### src/rtl/mem_port_arbiter.sv
// mem_port_arbiter: round-robin arbiter and phase sequencer sharing one memory port between core and external master
module mem_port_arbiter #(
  parameter int ADDR_W = 32,
  parameter int DATA_W = 32,
  parameter int READ_LAT = 2
) (
  input  logic              clk,
  input  logic              rst,
  input  logic              core_req,
  input  logic              core_we,
  input  logic [ADDR_W-1:0] core_addr,
  input  logic [DATA_W-1:0] core_wdata,
  output logic              core_ready,
  input  logic              ext_req,
  input  logic              ext_we,
  input  logic [ADDR_W-1:0] ext_addr,
  input  logic [DATA_W-1:0] ext_wdata,
  output logic              ext_ready,
  output logic [DATA_W-1:0] rdata,
  output logic              owner,
  output logic              busy,
  output logic [ADDR_W-1:0] mem_addr,
  output logic [DATA_W-1:0] mem_wdata,
  output logic              mem_we,
  input  logic [DATA_W-1:0] mem_rdata
);
  typedef enum logic [1:0] {IDLE, ACCESS, RESP} state_t;
  state_t state;
  logic we;
  logic [2:0] cnt;
  logic grant_ext, grant_we;
  // on a tie the master that did not own the last transaction wins
  always_comb begin
    grant_ext = ext_req & (~core_req | ~owner);
    grant_we = grant_ext ? ext_we : core_we;
  end
  assign busy = state != IDLE;
  always_ff @(posedge clk or negedge rst)
    if (!rst) begin
      state <= IDLE;
      we <= 1'b0;
      cnt <= 3'd0;
      owner <= 1'b1;
      mem_we <= 1'b0;
      mem_addr <= '0;
      mem_wdata <= '0;
      rdata <= '0;
      core_ready <= 1'b0;
      ext_ready <= 1'b0;
    end else begin
      case (state)
        IDLE: if (core_req | ext_req) begin
          state <= ACCESS;
          owner <= grant_ext;
          mem_addr <= grant_ext ? ext_addr : core_addr;
          mem_wdata <= grant_ext ? ext_wdata : core_wdata;
          we <= grant_we;
          mem_we <= grant_we;
          cnt <= grant_we ? 3'd0 : 3'(READ_LAT - 1);
        end
        ACCESS: begin
          mem_we <= 1'b0;
          if (we || cnt == 3'd0) begin
            state <= RESP;
            if (!we) rdata <= mem_rdata;
            core_ready <= ~owner;
            ext_ready <= owner;
          end else cnt <= cnt - 3'd1;
        end
        default: begin
          state <= IDLE;
          core_ready <= 1'b0;
          ext_ready <= 1'b0;
        end
      endcase
    end
endmodule

### config.mk
export PLATFORM = ihp-sg13g2
export DESIGN_NAME = mem_port_arbiter
export DESIGN_NICKNAME = d
export VERILOG_FILES = /design/src/rtl/mem_port_arbiter.sv
export SDC_FILE = /design/constraint.sdc
export NUM_CORES = 1
export LEC_CHECK = 0
export ABC_AREA = 1
export BUFFER_PORTS_ARGS = -buffer_cell sg13g2_buf_2
export CORE_ASPECT_RATIO = 1.2
export CORE_UTILIZATION = 40
export CTS_BUF_LIST = sg13g2_buf_16
export DETAILED_ROUTE_END_ITERATION = 6
export PLACE_DENSITY = 0.81
export SETUP_SLACK_MARGIN = 0.15
export SKIP_CTS_REPAIR_TIMING = 1
export SLEW_MARGIN = 40
export SYNTH_ARGS = -nofsm -noshare
export SYNTH_HDL_FRONTEND = slang
export SYNTH_SLANG_ARGS = --single-unit
### constraint.sdc
create_clock -name clk -period 0.9 [get_ports clk]
set_input_delay 0.09 -clock clk [delete_from_list [all_inputs] [get_ports clk]]
set_output_delay 0.09 -clock clk [all_outputs]
set_load 0.03 [all_outputs]
==> results.sh, run 1 <==
export IMPL_status="complete, but fails checks"
export IMPL_violations="max-fanout violations, negative setup slack"
export IMPL_start_util_pct=41.2
export IMPL_drv_cap=0
export IMPL_synth_simple_area_share_pct=11.8
export IMPL_grt_pass1_vias=4952
export IMPL_slew_headroom_pct=91.7
export IMPL_finClkSkew_ns=0.00849
export IMPL_tritoncts="done"
export IMPL_instances_no_fill=917
export IMPL_setup_viol=25
export IMPL_path_clk_slew_ns=0.03
export IMPL_first_iter_violations=245
export IMPL_grt_max_degree=17
export IMPL_p_leak_nw=664
export IMPL_dp_slack_ns=-0.0415
export IMPL_routed_wl_mm=25.0
export IMPL_place_area_um2=12500
export IMPL_synthFlopType="dfrbpq_1"
export IMPL_rsz0062_at_grt="true"
export IMPL_drive_gt1_share_pct=52.1
export IMPL_synthTopCellsByArea="dfrbpq_1 56%, nand2_1 9.0%, o21ai_1 6.2%"
export IMPL_critical_path_class="reg -> reg"
export IMPL_drcViolationCount=0
export IMPL_yosys_warnings=1
export IMPL_clock_path_buffers=2
export IMPL_period_share_pct=104
export IMPL_cp_arrival_ns=1.03
export IMPL_hold_viol=0
export IMPL_worstSkewPairLatency_ns=0.22
export IMPL_worstMarginPinSlew_ns=0.208
export IMPL_yosysSeqAreaShare_pct=55.9
export IMPL_synth_nets=713
export IMPL_num_rows=43
export IMPL_drv_fanout=1
export IMPL_swShare_pct=31.5
export IMPL_io_pins=267
export IMPL_reg2regPathDepth=7
export IMPL_tap_cells=0
export IMPL_grt_antenna_before_repair=0
export IMPL_fmax_mhz=1070
export IMPL_p_clk_share_pct=17.5
export IMPL_final_setup_tns_ns=-0.327
export IMPL_synth_distinct_cells=23
export IMPL_nets=1070
export IMPL_setup_ws_ns=-0.0390
export IMPL_routedWlPerCell_um=27.3
export IMPL_dp_hpwl_mm=20.2
export IMPL_die_y_um=202
export IMPL_peakVddDrop_mv=25.6
export IMPL_syn2layout_area_growth_pct=51.0
export IMPL_syn_cell_area_um2=9290
export IMPL_synth_xor_area_share_pct=0.156
export IMPL_root_buffer="buf_16"
export IMPL_drv_slew=0
export IMPL_gr_usage_all_layers_pct=9.13
export IMPL_syn_inst=547
export IMPL_dpl_cell_count=873
export IMPL_hold_depth=3
export IMPL_switchingPower_mw=7.58
export IMPL_avgViaCountPerCell=5.42
export IMPL_crit_required_ns=1.00
export IMPL_worstPathMaxFanout=6
export IMPL_slowest_stage="dfrbpq_2"
export IMPL_path_cells="inv_4 > nand2_2 > nand2_2 > buf_2 > buf_4 > o21ai_1 > o21ai_1"
export IMPL_detail_route_antenna_nets=0
export IMPL_die_x_um=174
export IMPL_cp_end_kind="flip-flop"
export IMPL_grt_pass1_wl_mm=36.0
export IMPL_vias=4974
export IMPL_place_congestion=0.591
export IMPL_synth_seq_cells=106
export IMPL_synth_area_per_cell_um2=17.0
export IMPL_overflow=0
export IMPL_timing_final_crit_period_ns=0.939
export IMPL_worst_hold_path_type="in -> reg"
export IMPL_cts_sinks=106
export IMPL_final_area_um2=14000
export IMPL_drtPass1Iterations=4
export IMPL_synth_compound_area_share_pct=17.4
export IMPL_yosys_area_top_type_share_pct=55.9
export IMPL_core_area_um2=22500
export IMPL_cts_made_buffers=17
export IMPL_max_stage_delay_ns=0.19
export IMPL_antennaDiodeCount=0
export IMPL_p_per_area_nw_per_um2=1710
export IMPL_internal_power_mw=16.4
export IMPL_power_frac_seq_pct=43.0
export IMPL_power_frac_comb_pct=39.5
export IMPL_synthMuxAreaShare_pct=0
export IMPL_synth_comb_area_leader="compound AO/OA/AOI/OAI gates"
export IMPL_dieArea_um2=35200
export IMPL_startpoint_type="flip-flop"
export IMPL_yosys_area_top_type="dfrbpq_1"
export IMPL_io_buffer_count=266
export IMPL_htree_levels=4
sequential cells by signal, summed over array words and instances, names as in the netlist:
signal	cells
mem_we	1
core_ready	1
we	1
owner	1
state	2
mem_wdata	32
rdata	32
ext_ready	1
cnt	3
mem_addr	32
synth_stat cells, types with 2 or more instances:
cell,number
inv_2,2
dfrbpq_1,106
a21oi_1,53
nor2_2,2
nand2_2,3
buf_16,7
o21ai_1,63
nand2_1,115
buf_2,3
buf_4,12
buf_8,14
nand3_1,4
nor2_1,15
a22oi_1,51
inv_1,89
worst max-delay path: cells and delay by family, from the launching register on:
family                 cells  cell delay (ns)
AO/OA/AOI/OAI              2             0.20
buffers and inverters      3             0.29
flip-flops                 1             0.19
AND/OR/NAND/NOR            2             0.15
cell usage in the layout (no fill, tap or decap), types with 2 or more instances in the layout:
cell,n
buf_2,288
inv_1,102
dfrbpq_1,101
nand2_1,64
o21ai_1,63
nand2_2,54
a22oi_1,51
a21oi_2,51
buf_1,32
buf_16,29
buf_8,27
nor2_1,15
buf_4,15
dfrbpq_2,5
nand3_1,4
inv_4,3
nor2_2,2
a21oi_1,2
layout make-up:
type | instances | area, um^2
inverters | 92 | 532
clock buffers | 17 | 771
multi-input cells | 313 | 3190
fillers | 1141 | 8520
flip-flops and latches | 106 | 5200
repair buffers | 374 | 4240
clock inverters | 15 | 81.6
per-stage QoR:
step	hold slack [ns]	power (mW)	util [%]
after floorplan	0.187	16.1	-
after global placement	0.257	18.7	55.4
after detailed placement	0.259	18.9	55.4
after CTS	0.0206	23.2	59.1
after global routing	0.0135	25.1	62.2
final	0.0406	24.0	62.2
worst paths after layout:
path | startpoint | end | slack [ns]
setup reg to reg | owner | mem_addr[26] | -0.04
max in group asynchronous | rst | mem_addr[0] | 0.35
hold / removal | ext_addr[12] | mem_addr[12] | 0.04
hold reg to reg | rdata[10] | rdata[10] | 0.28
min in group asynchronous | rst | mem_wdata[16] | 0.18
setup / recovery | owner | mem_addr[26] | -0.04
routing by layer:
layer,up-vias,global-route usage (%),routed length (um)
Metal1,2590,-,-
Metal2,2247,25.0,14300
Metal3,135,12.9,9770
Metal4,2,0,888
Metal5,-,0,8
power groups by stage:
stage	logic, mW	registers (mW)	clock network (mW)
after floorplan	3.85	12.2	0
after global placement	8.38	10.3	0
after detailed placement	8.59	10.4	0
after CTS	8.59	10.3	4.27
after global routing	10.1	10.5	4.44
final	9.49	10.3	4.20
cells by family (layout without fill, tap and decap cells):
logic type | Yosys count | count (layout)
DFF | 106 | 106
buffers and inverters | 128 | 498
xor gates and xnor gates | 1 | 1
and+or+nand+nor | 144 | 144
AOI/OAI and AO/OA | 168 | 168
No activity file was read; power rests on OpenSTA's default activity.
==> inputs of run 2 (changes only) <==
--- a/config.mk
+++ b/config.mk
@@ -5,7 +5,7 @@
 export SDC_FILE = /design/constraint.sdc
 export NUM_CORES = 1
 export LEC_CHECK = 0
-export ABC_AREA = 1
+export ABC_AREA = 0
 export BUFFER_PORTS_ARGS = -buffer_cell sg13g2_buf_2
 export CORE_ASPECT_RATIO = 1.2
 export CORE_UTILIZATION = 40
==> run 2 against run 1 <==
The run still ends with max-fanout violations, negative setup slack unresolved; synthesized cell count shrank 39%; register-to-register slack got worse by 0.06 ns; via count fell by 23%; combinational power grew 0.6%; synthesized area fell by 2.8%; global-route usage decreased by 1.1 points; design area is 4.3% lower; largest power group unchanged; critical path type unchanged.
==> results.sh, run 2 <==
export IMPL_finClkSkew_ns=0.0143
export IMPL_yosys_warnings=1
export IMPL_tritoncts="done"
export IMPL_synth_distinct_cells=23
export IMPL_cts_sinks=106
export IMPL_layout_common_cells="289 x buf_2, 160 x mux2_1, 105 x dfrbpq_1, 42 x buf_1, 31 x buf_16"
export IMPL_grt_max_degree=17
export IMPL_rsz0062_at_grt="true"
export IMPL_grt_pass1_vias=4260
export IMPL_multi_input_area_um2=3340
export IMPL_switchingPower_mw=6.74
export IMPL_syn2layout_area_growth_pct=48.7
export IMPL_avgViaCountPerCell=5.45
export IMPL_worst_hold_path_type="in -> reg"
export IMPL_peakVddDrop_mv=19.0
export IMPL_yosys_top_cells_count="160 x mux2_1, 106 x dfrbpq_1, 8 x buf_4"
export IMPL_hold_end="rdata[9]"
export IMPL_fillCellCount=1046
export IMPL_synth_most_common_cell="mux2_1"
export IMPL_dieArea_um2=34400
export IMPL_internal_power_mw=17.3
export IMPL_synthTopCellsByArea="dfrbpq_1 58%, mux2_1 32%, buf_16 2.5%"
export IMPL_hold_viol=0
export IMPL_tap_cells=0
export IMPL_drv_cap=0
export IMPL_syn_inst=334
export IMPL_final_area_um2=13400
export IMPL_min_from="mem_rdata[9]"
export IMPL_layout_commonest_cell="buf_2"
export IMPL_timing_final_crit_period_ns=1.00
export IMPL_routedWlPerCell_um=31.0
export IMPL_route_metal3_wl_mm=10.1
export IMPL_yosys_area_top_type="dfrbpq_1"
export IMPL_root_buffer="buf_16"
export IMPL_clock_path_buffers=2
export IMPL_ff_latch_area_um2=5190
export IMPL_yosys_area_top_type_share_pct=57.5
export IMPL_num_rows=43
export IMPL_power_frac_comb_pct=39.7
export IMPL_io_buffer_count=266
export IMPL_status="complete, but fails checks"
export IMPL_holdWs_ns=0.0620
export IMPL_synthFlopType="dfrbpq_1"
export IMPL_utilization_pct=60.4
export IMPL_top_regs="mem_addr: 32 flops, mem_wdata: 32 flops, rdata: 32 flops"
export IMPL_startpoint_type="flip-flop"
export IMPL_setup_viol=101
export IMPL_core_area_um2=22200
export IMPL_wl_metal2_mm=11.6
export IMPL_slew_headroom_pct=94.2
export IMPL_htree_levels=4
export IMPL_critPathLaunch="owner"
export IMPL_drive_gt1_share_pct=50.6
export IMPL_vias=3834
export IMPL_p_per_area_nw_per_um2=1790
export IMPL_reg2reg_from="owner"
export IMPL_reg2regPathDepth=7
export IMPL_syn_cell_area_um2=9030
export IMPL_antennaDiodeCount=0
export IMPL_place_congestion=0.633
export IMPL_worstSkewPairLatency_ns=0.22
export IMPL_p_leak_nw=692
export IMPL_violations="max-fanout violations, negative setup slack"
export IMPL_overflow=0
export IMPL_crit_required_ns=1.00
export IMPL_fmax_mhz=999
export IMPL_swShare_pct=28.0
export IMPL_start_util_pct=40.6
export IMPL_p_clk_share_pct=16.9
export IMPL_yosysSeqAreaShare_pct=57.5
export IMPL_cp_end_kind="flip-flop"
export IMPL_cts_made_buffers=17
export IMPL_first_iter_violations=160
export IMPL_synth_nets=500
export IMPL_grt_antenna_before_repair=0
export IMPL_detail_route_antenna_nets=0
export IMPL_critical_path_class="reg -> reg"
export IMPL_grt_pass1_wl_mm=30.9
export IMPL_place_area_um2=11900
export IMPL_die_x_um=172
export IMPL_rrSetupSlack_ns=-0.10
export IMPL_hold_depth=2
export IMPL_path_clk_slew_ns=0.03
export IMPL_worstPathMaxFanout=8
export IMPL_die_y_um=200
export IMPL_period_share_pct=111
export IMPL_total_power_mw=24.1
export IMPL_synth_seq_cells=106
export IMPL_io_pins=267
export IMPL_power_frac_seq_pct=43.4
export IMPL_dp_hpwl_mm=17.9
export IMPL_wl_metal4_um=114
export IMPL_worstMarginPinSlew_ns=0.145
export IMPL_gr_usage_all_layers_pct=8.06
export IMPL_drv_fanout=1
export IMPL_drtPass1Iterations=4
export IMPL_drcViolationCount=0
export IMPL_routed_wl_mm=21.8
export IMPL_synth_area_per_cell_um2=27.0
export IMPL_rr_endpoint="mem_wdata[19]"
export IMPL_nets=866
export IMPL_final_setup_tns_ns=-6.42
export IMPL_cp_arrival_ns=1.10
export IMPL_setup_ws_ns=-0.101
export IMPL_drv_slew=0
-- run 2: per-layer routing --
layer	GRT usage, %	part of all wire [%]	vias up
Metal5	0	0	-
Metal1	-	-	2021
Metal4	0	0.52	0
Metal2	19.4	53	1790
Metal3	13.4	46	23
-- run 2: area by class of cell --
class                      count  area share, %
sequential                   106           38.7
clock buffer                  17           5.74
clock inverter                 6          0.243
inverter                       4          0.203
multi-input combinational    202           24.9
timing repair buffer         369           30.3
-- run 2: worst max-delay path, cell delays in order (launching register included) --
cell      delay [ns]
dfrbpq_1        0.17
nand2b_1        0.11
nand2_2         0.06
buf_8           0.09
buf_16          0.08
buf_16          0.08
mux2_1          0.16
mux2_1          0.13
-- run 2: metrics by stage --
stage | std cells | setup WS, ns
after floorplan | 334 | -0.127
after global placement | 663 | -0.0794
after detailed placement | 663 | -0.127
after CTS | 686 | -0.148
after global routing | 704 | -0.153
final | 704 | -0.101
-- run 2: logic make-up (layout without fill, tap and decap cells) --
kind of cell / after synthesis / count (layout) / synth area share (%)
compound gates: 12 / 12 / 1.32
buf+inv: 26 / 396 / 5.89
flops: 106 / 106 / 57.5
mux: 160 / 160 / 32.2
simple gates: 30 / 30 / 3.10
-- run 2: how the worst max path moves through the flow --
stage                          to  cells past startpoint
floorplan             mem_addr[0]                      7
global placement    mem_wdata[31]                      6
detailed placement  mem_wdata[10]                      6
CTS                  mem_wdata[1]                      6
global route         mem_wdata[1]                      7
finish              mem_wdata[19]                      7
-- run 2: power groups by stage --
stage | clock network [mW] | logic, mW | registers (mW)
floorplan | 0 | 4.04 | 12.4
global placement | 0 | 8.54 | 10.4
detailed placement | 0 | 8.71 | 10.5
CTS | 4.14 | 8.73 | 10.5
global route | 4.32 | 10.0 | 10.6
finish | 4.08 | 9.55 | 10.4
==> inputs of run 3 (changes only) <==
--- a/config.mk
+++ b/config.mk
@@ -7,10 +7,10 @@
 export LEC_CHECK = 0
 export ABC_AREA = 0
 export BUFFER_PORTS_ARGS = -buffer_cell sg13g2_buf_2
-export CORE_ASPECT_RATIO = 1.2
 export CORE_UTILIZATION = 40
 export CTS_BUF_LIST = sg13g2_buf_16
 export DETAILED_ROUTE_END_ITERATION = 6
+export HOLD_SLACK_MARGIN = 0.08
 export PLACE_DENSITY = 0.81
 export SETUP_SLACK_MARGIN = 0.15
 export SKIP_CTS_REPAIR_TIMING = 1
==> run 3 against run 2 <==
The run still ends with max-fanout violations, negative setup slack unresolved; die area down 0.13%; sequential share of layout area down 2.0 points; critical endpoint is now mem_addr[22]; first-iteration DRC count up 6.3%; worst hold slack better by 0.091 ns.
==> results.sh, run 3 (synthesis results as in run 2) <==
export IMPL_drv_slew=0
export IMPL_total_power_mw=24.6
export IMPL_finClkSkew_ns=0.00781
export IMPL_avgViaCountPerCell=5.46
export IMPL_drv_cap=0
export IMPL_gr_usage_all_layers_pct=8.20
export IMPL_cts_sinks=106
export IMPL_tap_cells=0
export IMPL_start_util_pct=40.9
export IMPL_hold_viol=0
export IMPL_drv_fanout=1
export IMPL_die_y_um=185
export IMPL_wl_metal2_mm=13.1
export IMPL_cp_end_kind="flip-flop"
export IMPL_detail_route_antenna_nets=0
export IMPL_max_stage_delay_ns=0.19
export IMPL_place_congestion=0.588
export IMPL_slew_headroom_pct=92.9
export IMPL_startpoint_type="flip-flop"
export IMPL_dp_hpwl_mm=18.2
export IMPL_first_iter_violations=170
export IMPL_period_share_pct=113
export IMPL_instances_no_fill=738
export IMPL_top_regs="mem_addr: 32 flops, mem_wdata: 32 flops, rdata: 32 flops"
export IMPL_worst_hold_path_type="in -> reg"
export IMPL_path_cells="or2_2 > nor2_2 > buf_8 > buf_4 > mux2_1"
export IMPL_nets=891
export IMPL_holdWs_ns=0.153
export IMPL_antennaDiodeCount=0
export IMPL_slowest_stage="dfrbpq_2"
export IMPL_io_pins=267
export IMPL_tritoncts="done"
export IMPL_p_leak_nw=654
export IMPL_place_area_um2=11900
export IMPL_num_rows=39
export IMPL_reg2reg_from="state[0]"
export IMPL_dp_slack_ns=-0.169
export IMPL_core_area_um2=22100
export IMPL_path_clk_slew_ns=0.03
export IMPL_grt_antenna_before_repair=0
export IMPL_min_from="ext_addr[27]"
export IMPL_critPathLaunch="state[0]"
export IMPL_fmax_mhz=981
export IMPL_timing_final_crit_period_ns=1.02
export IMPL_status="complete, but fails checks"
export IMPL_final_area_um2=14200
export IMPL_root_buffer="buf_16"
export IMPL_drtPass1Iterations=5
export IMPL_final_setup_tns_ns=-7.43
export IMPL_worstPathMaxFanout=8
export IMPL_p_per_area_nw_per_um2=1740
export IMPL_dieArea_um2=34300
export IMPL_rsz0062_at_grt="true"
export IMPL_dpl_cell_count=654
export IMPL_worstMarginPinSlew_ns=0.177
export IMPL_crit_required_ns=0.99
export IMPL_grt_max_degree=17
export IMPL_io_buffer_count=266
export IMPL_overflow=0
export IMPL_syn2layout_area_growth_pct=56.8
export IMPL_cts_made_buffers=17
export IMPL_layout_common_cells="273 x buf_2, 160 x mux2_1, 104 x dfrbpq_1, 39 x buf_1"
export IMPL_worstSkewPairLatency_ns=0.22
export IMPL_critical_path_class="reg -> reg"
export IMPL_wl_metal4_um=373
export IMPL_grt_pass1_vias=4168
export IMPL_drcViolationCount=0
export IMPL_grt_pass1_wl_mm=31.4
export IMPL_violations="max-fanout violations, negative setup slack"
export IMPL_layout_commonest_cell="buf_2"
export IMPL_cp_arrival_ns=1.11
export IMPL_fillCellCount=992
export IMPL_peakVddDrop_mv=17.9
export IMPL_setup_ws_ns=-0.120
export IMPL_routed_wl_mm=23.5
export IMPL_routedWlPerCell_um=31.8
export IMPL_drive_gt1_share_pct=47.8
export IMPL_clock_path_buffers=2
export IMPL_setup_viol=102
export IMPL_route_metal3_wl_mm=9.98
export IMPL_utilization_pct=64.1
export IMPL_die_x_um=185
export IMPL_htree_levels=4
export IMPL_vias=4028
run 3: cell types whose count changed in the layout (fill, tap and decap cells not counted), sizes merged:
cell	delta
buf	-7
inv	+9
dlygate4sd3	+32
run 3: area by class of cell:
class / count / area, um^2 / area share, %
multi-input cells: 202 / 3330 / 23.6
clock buffers: 17 / 771 / 5.45
inverters: 4 / 27.2 / 0.192
flip-flops and latches: 106 / 5200 / 36.7
repair buffers: 394 / 4740 / 33.5
clock inverters: 15 / 81.6 / 0.577
run 3: power by group:
group,internal [mW],switching [mW]
sequential,9.64,0.824
clock,2.78,1.40
combinational,5.32,4.69
total,17.7,6.91
run 3: worst max-delay path: cells and delay by family (launching register included):
| kind | cells | cell delay [ns] |
|---|---|---|
| muxes | 1 | 0.15 |
| DFF | 1 | 0.19 |
| and+or+nand+nor | 2 | 0.30 |
| buffers and inverters | 2 | 0.26 |
run 3: path summary, 6_finish.rpt:
| path | to | slack [ns] | cells after the start |
|---|---|---|---|
| max | mem_addr[22] | -0.12 | 5 |
| min | mem_addr[27] | 0.15 | 3 |
| max reg2reg | mem_addr[22] | -0.12 | 5 |
| min reg2reg | mem_we | 0.30 | 2 |
| max in group asynchronous | mem_addr[14] | 0.39 | 3 |
| min in group asynchronous | mem_wdata[25] | 0.19 | 1 |
run 3: layer usage:
metal | GRT usage (%) | share of wire, % | vias to the layer above
Metal5 | 0 | 0 | -
Metal4 | 0 | 1.6 | 0
Metal3 | 12.9 | 43 | 54
Metal2 | 20.6 | 56 | 1886
Metal1 | - | - | 2088
